`config.mk`:
```
export PLATFORM = asap7
export DESIGN_NAME = mxint_block_encoder
export DESIGN_NICKNAME = d
export VERILOG_FILES = /design/src/rtl/mxint_block_encoder.sv
export SDC_FILE = /design/constraint.sdc
export NUM_CORES = 1
export LEC_CHECK = 0
export BUFFER_PORTS_ARGS = -buffer_cell BUFx4_ASAP7_75t_R
export CORE_MARGIN = 0.5
export CORE_UTILIZATION = 60
export CORNER = BC
export CTS_BUF_LIST = BUFx8_ASAP7_75t_R
export CTS_CLUSTER_SIZE = 10
export DETAILED_ROUTE_END_ITERATION = 7
export GPL_ROUTABILITY_DRIVEN = 0
export PLACE_DENSITY = 0.9
export SLEW_MARGIN = 20
export SYNTH_ARGS = -nofsm -noshare
export SYNTH_HDL_FRONTEND = slang
export SYNTH_SLANG_ARGS = --single-unit
export TNS_END_PERCENT = 10
```
`constraint.sdc`:
```
# times in ps, capacitances in fF
create_clock -name i_clk -period 740 [get_ports i_clk]
set_input_delay 37 -clock i_clk [delete_from_list [all_inputs] [get_ports i_clk]]
set_output_delay 37 -clock i_clk [all_outputs]
set_load 3 [all_outputs]
```
`src/rtl/mxint_block_encoder.sv`:
```
// Streaming MX-int block encoder: gathers k signed fixed-point elements, derives one
// shared right-shift from the OR of their magnitude codes, and emits mantissas plus scale.
module mxint_block_encoder #(
  parameter int IN_WIDTH    = 32,
  parameter int k           = 2,
  parameter int MAN_WIDTH   = 8,
  parameter int scale_width = 8
) (
  input  logic                          i_clk,
  input  logic                          i_rst_n,
  input  logic signed [IN_WIDTH-1:0]    i_data,
  input  logic        [scale_width-1:0] i_scale,
  input  logic                          i_valid,
  output logic                          o_ready,
  output logic [k-1:0][MAN_WIDTH:0]     o_man,
  output logic        [scale_width-1:0] o_scale,
  output logic                          o_sat,
  output logic                          o_valid,
  input  logic                          i_ready
);

  localparam int CW   = (k > 1) ? $clog2(k) : 1;
  localparam int SW   = $clog2(IN_WIDTH) + 1;
  localparam int SUMW = ((scale_width > SW) ? scale_width : SW) + 1;

  typedef enum logic [1:0] {
    ST_COLLECT,
    ST_CALC,
    ST_EMIT
  } state_t;

  state_t                       r_state;
  state_t                       w_state_next;
  logic        [CW-1:0]         r_cnt;
  logic        [IN_WIDTH-1:0]   r_acc;
  logic        [scale_width-1:0] r_scale_in;
  logic signed [IN_WIDTH-1:0]   r_elem [k];

  logic                         w_accept;
  logic                         w_last;
  logic                         w_emit_done;
  logic        [IN_WIDTH-1:0]   w_mag;
  logic        [SW-1:0]         w_shift;
  logic        [SUMW-1:0]       w_sum;
  logic                         w_sat;
  logic [k-1:0][MAN_WIDTH:0]    w_man;

  assign w_accept = i_valid & o_ready;
  assign w_last   = (r_cnt == CW'(k - 1));
  // One's-complement magnitude: an element fits W signed bits iff this code is below 2^(W-1).
  assign w_mag    = i_data ^ {IN_WIDTH{i_data[IN_WIDTH-1]}};

  always_ff @(posedge i_clk or negedge i_rst_n) begin
    if (!i_rst_n) begin
      r_state <= ST_COLLECT;
    end else begin
      r_state <= w_state_next;
    end
  end

  always_comb begin
    w_state_next = r_state;
    o_ready      = 1'b0;
    o_valid      = 1'b0;
    w_emit_done  = 1'b0;
    case (r_state)
      ST_COLLECT: begin
        o_ready = 1'b1;
        if (i_valid && w_last) begin
          w_state_next = ST_CALC;
        end
      end
      ST_CALC: begin
        w_state_next = ST_EMIT;
      end
      ST_EMIT: begin
        o_valid = 1'b1;
        if (i_ready) begin
          w_emit_done  = 1'b1;
          w_state_next = ST_COLLECT;
        end
      end
      default: begin
        w_state_next = ST_COLLECT;
      end
    endcase
  end

  always_ff @(posedge i_clk or negedge i_rst_n) begin
    if (!i_rst_n) begin
      r_cnt      <= '0;
      r_acc      <= '0;
      r_scale_in <= '0;
    end else begin
      if (w_accept) begin
        r_cnt <= w_last ? '0 : r_cnt + 1'b1;
        r_acc <= r_acc | w_mag;
        if (r_cnt == '0) begin
          r_scale_in <= i_scale;
        end
      end
      if (w_emit_done) begin
        r_acc <= '0;
      end
    end
  end

  // Element storage needs no reset: every slot is rewritten before a block is emitted.
  always_ff @(posedge i_clk) begin
    if (w_accept) begin
      r_elem[r_cnt] <= i_data;
    end
  end

  // Ascending scan so the highest set bit of the accumulator decides the shift.
  always_comb begin
    w_shift = '0;
    for (int b = 0; b < IN_WIDTH; b++) begin
      if (r_acc[b] && (b + 1 > MAN_WIDTH)) begin
        w_shift = SW'(b + 1 - MAN_WIDTH);
      end
    end
  end

  genvar gi;
  generate
    for (gi = 0; gi < k; gi++) begin : g_man
      assign w_man[gi] = (MAN_WIDTH + 1)'(r_elem[gi] >>> w_shift);
    end
  endgenerate

  assign w_sum = SUMW'(r_scale_in) + SUMW'(w_shift);
  assign w_sat = (w_sum > SUMW'({scale_width{1'b1}}));

  always_ff @(posedge i_clk or negedge i_rst_n) begin
    if (!i_rst_n) begin
      o_man   <= '0;
      o_scale <= '0;
      o_sat   <= 1'b0;
    end else if (r_state == ST_CALC) begin
      o_man   <= w_man;
      o_scale <= w_sat ? '1 : w_sum[scale_width-1:0];
      o_sat   <= w_sat;
    end
  end

endmodule

```
Word level (Yosys, flattened, before mapping)
Memories as Yosys holds them, arrays and structs flattened.
Index checks and enable logic that the tools add are counted.
{"block": "totals", "ff_bits": 70, "ram_bits": 64, "output_inout_bits": 29, "elab_cells": 64, "mem_count": 1}
{"name": "r_elem", "words": 2, "word_bits": 32, "read_ports": 2, "rd_clocked_by_memory_dff": 0, "write_ports": 1, "line_no": "37", "source": "logic signed [IN_WIDTH-1:0] r_elem [k];"}
{"block": "classes", "addsub": 2, "order_cmp": 1, "n_eq_ne": 4, "shift": 2, "mux": 37, "bitwise_logic": 4, "reduce_logical": 5}
{"op": "$mux W6", "count": 23}
{"op": "$mux W32", "count": 2}
{"op": "$sshr A32 B6 Y9", "count": 2}
{"op": "$or A32 B32 Y32", "count": 1}
{"op": "$xor A32 B32 Y32", "count": 1}
{"op": "$add A8 B6 Y9", "count": 1}
{"op": "$gt A9 B8 Y1 const B", "count": 1}
{"op": "$mux W1", "count": 8}
{"op": "$mux W8", "count": 1}
{"op": "$pmux W2 S3", "count": 1}
{"op": "$mux W2", "count": 2}
{"op": "$ne A2 B2 Y1 const B", "count": 2}
{"op": "$reduce_and A2 Y1", "count": 2}
{"op": "$eq A2 B1 Y1 const B", "count": 1}
{"op": "$eq A2 B2 Y1 const B", "count": 1}
{"op": "$logic_not A2 Y1", "count": 1}
{"op": "$reduce_bool A2 Y1", "count": 1}
{"op": "$add A1 B1 Y1 const B", "count": 1}
{"op": "$and A1 B1 Y1", "count": 1}
{"op": "$logic_and A1 B1 Y1", "count": 1}
{"op": "$not A1 Y1", "count": 1}

Longest topological paths before layout
Gate-level depths: netlist of the first run.
{"block": "logic_depth", "ltp_word": 27, "depth_mapped": 15, "mapped_depth_nobuf": 11}

Least setup slack after synthesis of the first run
OpenSTA, ideal clock, no wires.
{"block": "synth_timing", "kind": "reg-to-reg", "from": "register r_acc[24]", "to": "register o_scale[4]", "t_arrival_ps": 327.4, "required_time_ps": 734.6, "setup_slack_ps": 407.2, "stages_incl_launch_ff": 15, "synth_period_minus_slack_ps": 332.8, "path_cell_list": "DFFASRHQNx1 > AND4x2 > AO32x1 > NOR2x1 > OAI21x1 > INVx4 > BUFx6f > BUFx2 > BUFx2 > FAx1 > MAJx2 > MAJx2 > XNOR2x2 > OA21x2 > AO21x1"}
{"block": "synth_between", "elab_chain_cells": 11}
{"item": "start: declaration", "line_no": "35", "source": "logic [IN_WIDTH-1:0] r_acc;"}
{"item": "start signal: assignment", "line_no": "97", "source": "r_acc <= r_acc | w_mag;"}
{"item": "$mux W6 (*) (8 in series)", "line_no": "119", "source": "if (r_acc[b] && (b + 1 > MAN_WIDTH)) begin"}
{"item": "$add A8 B6 Y9 (*)", "line_no": "132", "source": "assign w_sum = SUMW'(r_scale_in) + SUMW'(w_shift);"}
{"item": "$gt A9 B8 Y1", "line_no": "133", "source": "assign w_sat = (w_sum > SUMW'({scale_width{1'b1}}));"}
{"item": "$mux W8 (*)", "line_no": "142", "source": "o_scale <= w_sat ? '1 : w_sum[scale_width-1:0];"}
{"item": "end signal: assignment", "line_no": "142"}
{"item": "end: declaration", "line_no": "16", "source": "output logic [scale_width-1:0] o_scale,"}
Mark *: on every way between the ends. The rest lies on a longest branch, timed or not.
A chain may end at the register's enable or synchronous reset.

Worst setup path after layout of the first run
{"block": "layout_timing", "from": "register r_acc[17]", "to": "register o_man[2] in the netlist's numbering"}
{"block": "layout_between", "elab_chain_cells": 16}
{"item": "$mux W6 (15 in series)", "line_no": "119"}
{"item": "$sshr A32 B6 Y9", "line_no": "128", "source": "assign w_man[gi] = (MAN_WIDTH + 1)'(r_elem[gi] >>> w_shift);"}
{"item": "end signal: assignment", "line_no": "141", "source": "o_man <= w_man;"}
{"item": "end: declaration", "line_no": "15", "source": "output logic [k-1:0][MAN_WIDTH:0] o_man,"}
Every way passes these cells.

==> results.toml, run 1 <==
[run_status]
outcome = "complete, no violations"

[synthesis]
yosys_warnings = 1
synth_top_area_cell = "DFFASRHQNx1"
ys_ff_latch = 125
synth.most_common_cell = "AO21x1"
ys_types = 46
synth_area_per_cell_sq_um = 0.128
ys_seq_area_share_pct = 31.7
syn_inst = 1034
synth_commonest_cells = "105 x AO21x1, 104 x NOR2x1, 83 x BUFx2, 75 x OA21x2"
syn-cell-area_sq_um = 132
synth.top_cell.area_share_pct = 17.5
synthTopCellsByArea = "DFFASRHQNx1 18%, DFFHQNx1 14%, AO21x1 7.0%"
synth_ff_type = "DFFHQNx1"
async_flop_share_pct = 48.8

[clocking]
cts_buffer_depth = 2
cts_buffers = 17
cts_tree = "built"
htreeDepth = 4
postCtsHoldBufs = 0
cts_setup_buffers = 0
clock_latency_ps = 51
cts-root-buf = "BUFx8"
clock-sinks = 125
clk_pin_slew_worst_paths_ps = 14
ctsResizeCount = 0

[timing]
setup_slack_ps = 327
slew_viol_final = 0
maxSlewHeadroom_pct = 20.9
rsz0062_at_grt = "false"
fin_crit_sh_pct = 55.9
finalSetupTns_ps = 0
fin_skew_ps = 6.47
max_freq_mhz = 2420
holdWs_ps = 1.34
finalSetupViolations = 0
min_period_ps = 413
final_hold_viol_count = 0
worst_slew_pin_slew_ps = 253

[floorplanning]
start_util_pct = 61.4
rows = 54
die_area_sq_um = 251
num_io_pins = 73
fp.dieH_um = 15.8
chipWidth_um = 15.8
core_area_sq_um = 215

[worst_setup_path]
path_max_fanout = 61
crit_path_end_kind = "flip-flop"
cpPeakStageDelay_ps = 81
timing.rr.end = "o_man[2]$_DFFE_PN0P_"
r2r-start = "r_acc[17]$_DFFE_PN0P_"
cp_slowest_cell = "AND2x2"
crit_type = "reg -> reg"
critPathTopFamily = "simple AND/OR/NAND/NOR gates"
rr_worst_depth = 9
required_ps = 772
cp_data_arrival_time_ps = 445
crit_start = "r_acc[17]$_DFFE_PN0P_"
cp_num_buf_inv = 0
reg2reg_slack_ps = 327
path_cells = "AND2x2, AND3x1, NAND3x1, AO31x2, AND2x2, OA221x2, AO222x2, OR4x1, OAI21x1"
startpoint_type = "flip-flop"
worst_path_most_repeated_cell = "AND2x2"

[placed_design]
hpwl_um = 2090
port_buffers = 72
post-place-ws_ps = 347

[power_and_ir_drop]
seq_power_share_pct = 30.4
leakage_nw = 84.5
peakVddDrop_v = 0.00467
internal_power_mw = 1.26
p_per_area_mw_per_mm2 = 15000
switchingPower_uw = 881
power_mw = 2.14
swShare_pct = 41.2
comb_power_share_pct = 58.4
pwr-share-clk_pct = 11.2

[global_routing]
grt_pass1_vias = 8962
grt_pass1_wl_um = 4570
overflow = 0
grt_start_max_net_pins = 91
grt_usage_pct = 14.3

[finish]
drive_gt1_share_pct = 34.0
insertedDiodeCount = 0
syn2layout_area_growth_pct = 8.18
num-nets-final = 1140
fin_util_pct = 66.4

[drt]
wl_m2_um = 982
m4_length_um = 447
vias = 10400
wl_m3_um = 1430
drt_wl_total_um = 2930
wire_per_inst_um = 2.41
drtIter0Drc = 422
ant_nets = 0
drc = 0
vias_per_cell = 8.59
dr.pass1.iters = 4

[job]
maxCapViolCount = 0

[min_path]
hold_path_class = "in -> async"
## logic make-up (layout without fill, tap and decap cells)
| family | Yosys count | after routing | synth area share [%] |
|---|---|---|---|
| other | 1 | 61 | 0.0331 |
| AND/OR/NAND/NOR | 366 | 366 | 25.5 |
| adder cells (fa/ha/maj) | 3 | 3 | 0.353 |
| flip-flops | 125 | 125 | 31.7 |
| XOR/XNOR | 30 | 30 | 3.64 |
| buffers and inverters | 148 | 162 | 7.26 |
| AO/OA/AOI/OAI | 361 | 361 | 31.6 |
## sequential cells by signal, summed over array words and instances, names as in the netlist
signal	flops
r_elem	64
r_acc	23
o_man	18
o_scale	8
r_scale_in	8
r_state	2
o_sat	1
r_cnt	1
## final cells by class
| type | count | area, sq um |
|---|---|---|
| Clock buffer | 21 | 3.67 |
| Clock inverter | 11 | 0.802 |
| Fill cell | 1080 | 72.1 |
| Inverter | 55 | 2.45 |
| Multi-Input combinational cell | 760 | 80.7 |
| Sequential cell | 125 | 41.8 |
| Tap cell | 108 | 3.15 |
| Tie cell | 61 | 2.67 |
| Timing Repair Buffer | 75 | 7.61 |
## worst reg2reg max path, stage by stage, from the launching register on
cell	delay, ps
DFFASRHQNx1	57
AND2x2	25
AND3x1	26
NAND3x1	11
AO31x2	59
AND2x2	97
OA221x2	56
AO222x2	30
OR4x1	28
OAI21x1	7
## routing by layer
metal | track usage, % | vias up | share of wire [%]
M7 | 0 | - | 0
M6 | 0 | 0 | 0
M5 | 2.80 | 0 | 2.2
M4 | 3.66 | 106 | 15
M3 | 28.3 | 1000 | 49
M2 | 34.9 | 5493 | 34
M1 | - | 3842 | -
## worst max path at each step
stage	depth (start not counted)	to	slack, ps
global route	9	o_man[2]$_DFFE_PN0P_	329
CTS	9	o_man[2]$_DFFE_PN0P_	343
detailed placement	9	o_scale[2]$_DFFE_PN0P_	347
global placement	9	o_man[2]$_DFFE_PN0P_	352
finish	9	o_man[2]$_DFFE_PN0P_	327
floorplan	14	o_scale[4]$_DFFE_PN0P_	407
## power by group through the flow
stage	sequential (mW)	clock [mW]	combinational, mW
floorplan	0.608	0	1.11
global placement	0.651	0	1.21
detailed placement	0.653	0	1.23
CTS	0.646	0.240	1.23
global route	0.657	0.249	1.29
finish	0.650	0.241	1.25
## stage by stage
stage / instances / area (sq um)
6_report: 1216 / 143
5_1_grt: 1216 / 143
4_1_cts: 1216 / 143
3_5_place_dp: 1184 / 138
3_3_place_gp: 1184 / 138
2_1_floorplan: 1094 / 135
## cell usage in the layout (no fill, tap or decap), types with 4 or more instances in the layout
cell and n:
OR3x1 26, OAI21x1 16, XNOR2x2 29, AO221x1 11
AO21x1 105, TIEHIx1 61, BUFx8 21, DFFASRHQNx1 61
AO22x1 9, AO211x2 5, INVx1 55, OR4x1 30
AOI22x1 4, OA21x2 75, AOI21x1 15, AND2x2 57
AO31x2 4, INVx2 4, AND4x1 51, AND3x1 52
OR2x2 11, AOI211x1 11, DFFHQNx1 64, BUFx4 72
AO32x1 18, NAND2x1 26, AOI221x1 4, OA22x2 6
NOR2x1 103, OA211x2 64
Power figures use the tool's default switching activity.
==> run 2, diff against run 1 <==
==> constraint.sdc (replaced) <==
# times in ps, capacitances in fF
create_clock -name i_clk -period 385 [get_ports i_clk]
set_input_delay 19.25 -clock i_clk [delete_from_list [all_inputs] [get_ports i_clk]]
set_output_delay 19.25 -clock i_clk [all_outputs]
set_load 3 [all_outputs]
==> results.toml, run 2 (synthesis gave the netlist of run 1 again) <==
[clocking]
cts_setup_buffers = 0
cts_buffers = 17
cts-root-buf = "BUFx8"
clock-sinks = 125
postCtsHoldBufs = 46
cts_tree = "built"
cts_buffer_depth = 2
clock_latency_ps = 48
htreeDepth = 4
clk_pin_slew_worst_paths_ps = 13
ctsResizeCount = 0

[timing]
maxSlewHeadroom_pct = 54.6
finalSetupViolations = 0
finalSetupTns_ps = 0
fin_skew_ps = 3.50
final_hold_viol_count = 0
holdWs_ps = 2.28
slew_viol_final = 0
rsz0062_at_grt = "false"
max_freq_mhz = 2800
worst_slew_pin_slew_ps = 145
min_period_ps = 357
fin_crit_sh_pct = 92.9

[min_path]
hold_path_class = "in -> reg"
hp-start = "i_data[4]"
hold_end = "r_elem[1][4]$_DFFE_PP_"
hold_depth = 3

[worst_setup_path]
rr_worst_depth = 10
startpoint_type = "flip-flop"
reg2reg_slack_ps = 28
r2r-start = "r_acc[27]$_DFFE_PN0P_"
crit_start = "r_acc[27]$_DFFE_PN0P_"
required_ps = 417
path_max_fanout = 91
timing.rr.end = "o_man[2]$_DFFE_PN0P_"
cp_data_arrival_time_ps = 390
crit_type = "reg -> reg"
crit_path_end_kind = "flip-flop"

[finish]
syn2layout_area_growth_pct = 12.3
reg_top3 = "r_elem (64), r_acc (23), o_man (18)"
top_register = "r_elem"
final_cell_mix = "105 x AO21x1, 103 x NOR2x1, 75 x OA21x2, 72 x BUFx4"
layout_commonest_cell = "AO21x1"
fin_util_pct = 69.0
insertedDiodeCount = 0
num-nets-final = 1207
largest_reg_flops = 64
drive_gt1_share_pct = 37.7

[floorplanning]
rows = 54
core_area_sq_um = 215
start_util_pct = 61.4
chipWidth_um = 15.8
fp.dieH_um = 15.8
die_area_sq_um = 251
num_io_pins = 73

[global_routing]
grt_pass1_wl_um = 4780
grt_usage_pct = 14.9
overflow = 0
grt_start_max_net_pins = 92
grt_pass1_vias = 9373

[placed_design]
port_buffers = 72
hpwl_um = 2180

[power_and_ir_drop]
peakVddDrop_v = 0.00857
p_per_area_mw_per_mm2 = 27900
leakage_nw = 88.7

[drt]
drt_wl_total_um = 3050
wl_m3_um = 1500
ant_nets = 0
wl_m2_um = 965
drc = 0
vias_per_cell = 8.47
vias = 10900
wire_per_inst_um = 2.38
dr.pass1.iters = 4
m4_length_um = 510
drtIter0Drc = 453

[job]
maxCapViolCount = 0

[run_status]
outcome = "complete, no violations"
==> run 2: cell count changes in the layout (fill, tap and decap cells not counted), moves of 2 or more <==
| cell | change |
|---|---|
| BUFx3 | +12 |
| INVx5 | -2 |
| BUFx8 | -2 |
| BUFx2 | +48 |
| INVx3 | +5 |
| INVx2 | -4 |
| BUFx6f | +7 |
==> run 2: per-stage QoR <==
step | area (sq um) | total power, mW | instances | setup slack, ps
5_1_grt | 148 | 4.24 | 1283 | 22.3
3_3_place_gp | 140 | 3.61 | 1203 | 59.8
2_1_floorplan | 135 | 3.31 | 1094 | 52.2
3_5_place_dp | 140 | 3.64 | 1203 | 56.8
4_1_cts | 148 | 4.09 | 1281 | 52.4
6_report | 148 | 4.13 | 1283 | 27.5
==> run 2: power breakdown <==
| part | leakage [nW] | internal, mW | switching (mW) | total, mW |
|---|---|---|---|---|
| combinational | 67.9 | 1.26 | 1.18 | 2.44 |
| clock | 3.56 | 0.239 | 0.208 | 0.447 |
| sequential | 17.2 | 0.916 | 0.334 | 1.25 |
==> run 2: area by class of cell <==
type                       count  area, sq um
inverter                      55         2.45
tap                          108         3.15
tie                           61         2.67
fill                        1044         66.7
sequential                   125         41.8
multi-input combinational    760         80.7
clock inverter                13        0.977
clock buffer                  19         3.32
timing repair buffer         142         13.2
==> run 2: how the worst max path moves through the flow <==
stage          cells after the start                endpoint  slack [ps]
3_5_place_dp                      10    o_man[2]$_DFFE_PN0P_          57
4_1_cts                           10    o_man[2]$_DFFE_PN0P_          52
2_1_floorplan                     14  o_scale[4]$_DFFE_PN0P_          52
3_3_place_gp                      10    o_man[2]$_DFFE_PN0P_          60
6_report                          10    o_man[2]$_DFFE_PN0P_          28
5_1_grt                           10    o_man[0]$_DFFE_PN0P_          22
==> run 2: worst max-delay path, cell delays in order (launching register included) <==
cell         delay (ps)
DFFASRHQNx1          60
AND4x2               25
AO32x1               24
NOR2x1               10
OAI21x1              16
BUFx6f               28
OA211x2              56
OR4x1                27
AO222x2              32
OR4x1                27
OAI21x1               6
==> run 2: routing by layer <==
metal	track usage, %	up-vias	part of all wire, %
M1	-	3976	-
M2	35.5	5730	32
M3	29.5	1068	49
M4	4.93	93	17
M5	3.18	2	2.4
M6	0	0	0.033
M7	0	-	0
==> run 3, diff against run 2 <==
--- a/config.mk
+++ b/config.mk
@@ -5,6 +5,7 @@
 export SDC_FILE = /design/constraint.sdc
 export NUM_CORES = 1
 export LEC_CHECK = 0
+export ABC_AREA = 1
 export BUFFER_PORTS_ARGS = -buffer_cell BUFx4_ASAP7_75t_R
 export CORE_MARGIN = 0.5
 export CORE_UTILIZATION = 60
==> results.toml, run 3 <==
[run_status]
outcome = "finished with violations"
violations = "negative hold slack"

[clocking]
cts_tree = "built"
clock_latency_ps = 49
cts-root-buf = "BUFx8"
clock-sinks = 125
htreeDepth = 4
cts_buffers = 17
cts_buffer_depth = 2
clk_pin_slew_worst_paths_ps = 14
ctsResizeCount = 0

[floorplanning]
fp.dieH_um = 16.2
chipWidth_um = 16.2
core_area_sq_um = 229
num_io_pins = 73
die_area_sq_um = 261
start_util_pct = 60.4
rows = 56

[power_and_ir_drop]
p_per_area_mw_per_mm2 = 26200
pwr-share-clk_pct = 11.4
internal_power_mw = 2.07
leakage_nw = 86.0
swShare_pct = 48.8
power_mw = 4.04
comb_power_share_pct = 61.2
seq_power_share_pct = 27.4
peakVddDrop_v = 0.00769
switchingPower_mw = 1.97

[synthesis]
ys_ff_latch = 125
syn-cell-area_sq_um = 138
ys_types = 35
synthTopCellsByArea = "DFFASRHQNx1 17%, OAI21x1 14%, DFFHQNx1 14%"
syn_inst = 1116
synth_top_area_cell = "DFFASRHQNx1"
synth.top_cell.area_share_pct = 16.8
synth.most_common_cell = "OAI21x1"
synth_ff_type = "DFFHQNx1"
synth_commonest_cells = "162 x OAI21x1, 159 x AOI21x1, 135 x NAND2x1, 119 x INVx1, 92 x AO21x1"
ys_seq_area_share_pct = 30.3
async_flop_share_pct = 48.8
yosys_warnings = 1
synth_area_per_cell_sq_um = 0.124

[timing]
fin_crit_sh_pct = 92.9
max_freq_mhz = 2800
final_hold_viol_count = 1
fin_skew_ps = 3.93
finalSetupTns_ps = 0
rsz0062_at_grt = "false"
maxSlewHeadroom_pct = 48.7
holdWs_ps = -2.68
worst_slew_pin_slew_ps = 164
finalSetupViolations = 0
slew_viol_final = 0
min_period_ps = 358

[finish]
syn2layout_area_growth_pct = 11.5
fill_cells = 1088
drive_gt1_share_pct = 18.3
num-nets-final = 1278
insertedDiodeCount = 0
layout_commonest_cell = "OAI21x1"
final_cell_area_sq_um = 154
final_cell_mix = "162 x OAI21x1, 159 x AOI21x1, 135 x NAND2x1, 119 x INVx1, 91 x AO21x1"
top_register = "r_elem"
largest_reg_flops = 64
multi_input_area_sq_um = 83.9
reg_top3 = "r_elem (64), r_acc (23), o_man (18)"
seq_area_sq_um = 41.8

[global_routing]
overflow = 0
grt_pass1_wl_um = 4660
grt_pass1_vias = 9065
grt_start_max_net_pins = 85
grt_usage_pct = 13.9

[placed_design]
hpwl_um = 2230
placed_cell_area_sq_um = 147
port_buffers = 72

[drt]
drc = 0
wl_m3_um = 1460
ant_nets = 0
vias = 10300
drtIter0Drc = 279
wl_m2_um = 1020
dr.pass1.iters = 4
top_layer = "M5"
m4_length_um = 398
wire_per_inst_um = 2.15
drt_wl_total_um = 2920
vias_per_cell = 7.57

[worst_setup_path]
startpoint_type = "flip-flop"
required_ps = 420
rr_worst_depth = 13
cp_data_arrival_time_ps = 392
r2r-start = "r_acc[13]$_DFFE_PN0P_"
path_max_fanout = 50
crit_type = "reg -> reg"
reg2reg_slack_ps = 27
timing.rr.end = "o_man[14]$_DFFE_PN0P_"
crit_path_end_kind = "flip-flop"

[min_path]
hold_path_class = "in -> async"

[job]
maxCapViolCount = 0
-- run 3: cell types whose count changed after synthesis, moves of 23 or more --
cell,before,now
XOR2x2,1,30
OA211x2,64,1
NOR2x1,104,47
OA21x2,75,13
AND2x2,57,17
OR3x1,26,3
BUFx2,83,57
NAND2x1,26,135
OAI21x1,16,162
AND4x1,51,0
AOI21x1,15,159
XNOR2x2,29,2
OR4x1,30,0
INVx1,54,119
-- run 3: layout make-up --
cell class | count | share of cell area, %
Clock inverter | 15 | 1.34
Clock buffer | 17 | 1.93
Inverter | 125 | 3.69
Timing Repair Buffer | 119 | 7.52
Tie cell | 61 | 1.73
Sequential cell | 125 | 27.1
Tap cell | 112 | 2.12
Multi-Input combinational cell | 784 | 54.5
-- run 3: cell families after synthesis --
logic type                 after synthesis  synth area share (%)
AOI/OAI and AO/OA                      441                  35.6
xor gates and xnor gates                33                  3.84
adders and majority gates                1                 0.148
buffers and inverters                  206                  8.90
DFF                                    125                  30.3
other                                    1                0.0317
and+or+nand+nor                        309                  21.2
-- run 3: worst max path at each step --
stage	from	to	cells past startpoint
floorplan	r_acc[13]$_DFFE_PN0P_	o_scale[4]$_DFFE_PN0P_	18
global placement	r_acc[13]$_DFFE_PN0P_	o_man[11]$_DFFE_PN0P_	18
detailed placement	r_acc[13]$_DFFE_PN0P_	o_man[8]$_DFFE_PN0P_	17
CTS	r_acc[13]$_DFFE_PN0P_	o_man[8]$_DFFE_PN0P_	17
global route	r_acc[13]$_DFFE_PN0P_	o_man[14]$_DFFE_PN0P_	13
finish	r_acc[13]$_DFFE_PN0P_	o_man[14]$_DFFE_PN0P_	13
-- run 3: worst max-delay path: stages, from the launching register on --
cell and delay, ps:
DFFASRHQNx1 55, NAND2x1 24, NOR2x1 13, AO21x1 18, AO21x1 16, AO21x1 17, AOI21x1 10, OAI21x1 20
BUFx6f 31, NAND3x1 49, AOI21x1 17, NOR2x1 13, OAI21x1 11, AOI21x1 11
-- run 3: per-layer routing --
| metal | GRT usage (%) | vias to the layer above |
|---|---|---|
| M1 | - | 3883 |
| M2 | 35.2 | 5554 |
| M3 | 27.6 | 778 |
| M4 | 3.05 | 62 |
| M5 | 2.23 | 0 |
| M6 | 0 | 0 |
| M7 | 0 | - |
-- run 3: power by group through the flow --
stage               combinational, mW  clock, mW  sequential (mW)
finish                           2.47      0.462             1.11
global route                     2.56      0.476             1.12
CTS                              2.44      0.460             1.11
detailed placement               2.43          0             1.12
global placement                 2.40          0             1.12
floorplan                        2.16          0             1.08
-- run 3: stage by stage --
stage | std cells | setup WS, ps | util (%) | hold WS [ps]
floorplan | 1176 | 66.7 | - | 2.35
global placement | 1302 | 55.9 | 64.4 | 39.8
detailed placement | 1302 | 50.0 | 64.4 | 39.5
CTS | 1354 | 46.8 | 67.2 | 0.122
global route | 1358 | 25.0 | 67.3 | 0.0433
finish | 1358 | 27.4 | 67.3 | -2.68
-- run 3: timing repair --
action                    CTS  global route
hold endpoints to repair   66             4
setup buffers               0             0
hold buffers               20             4
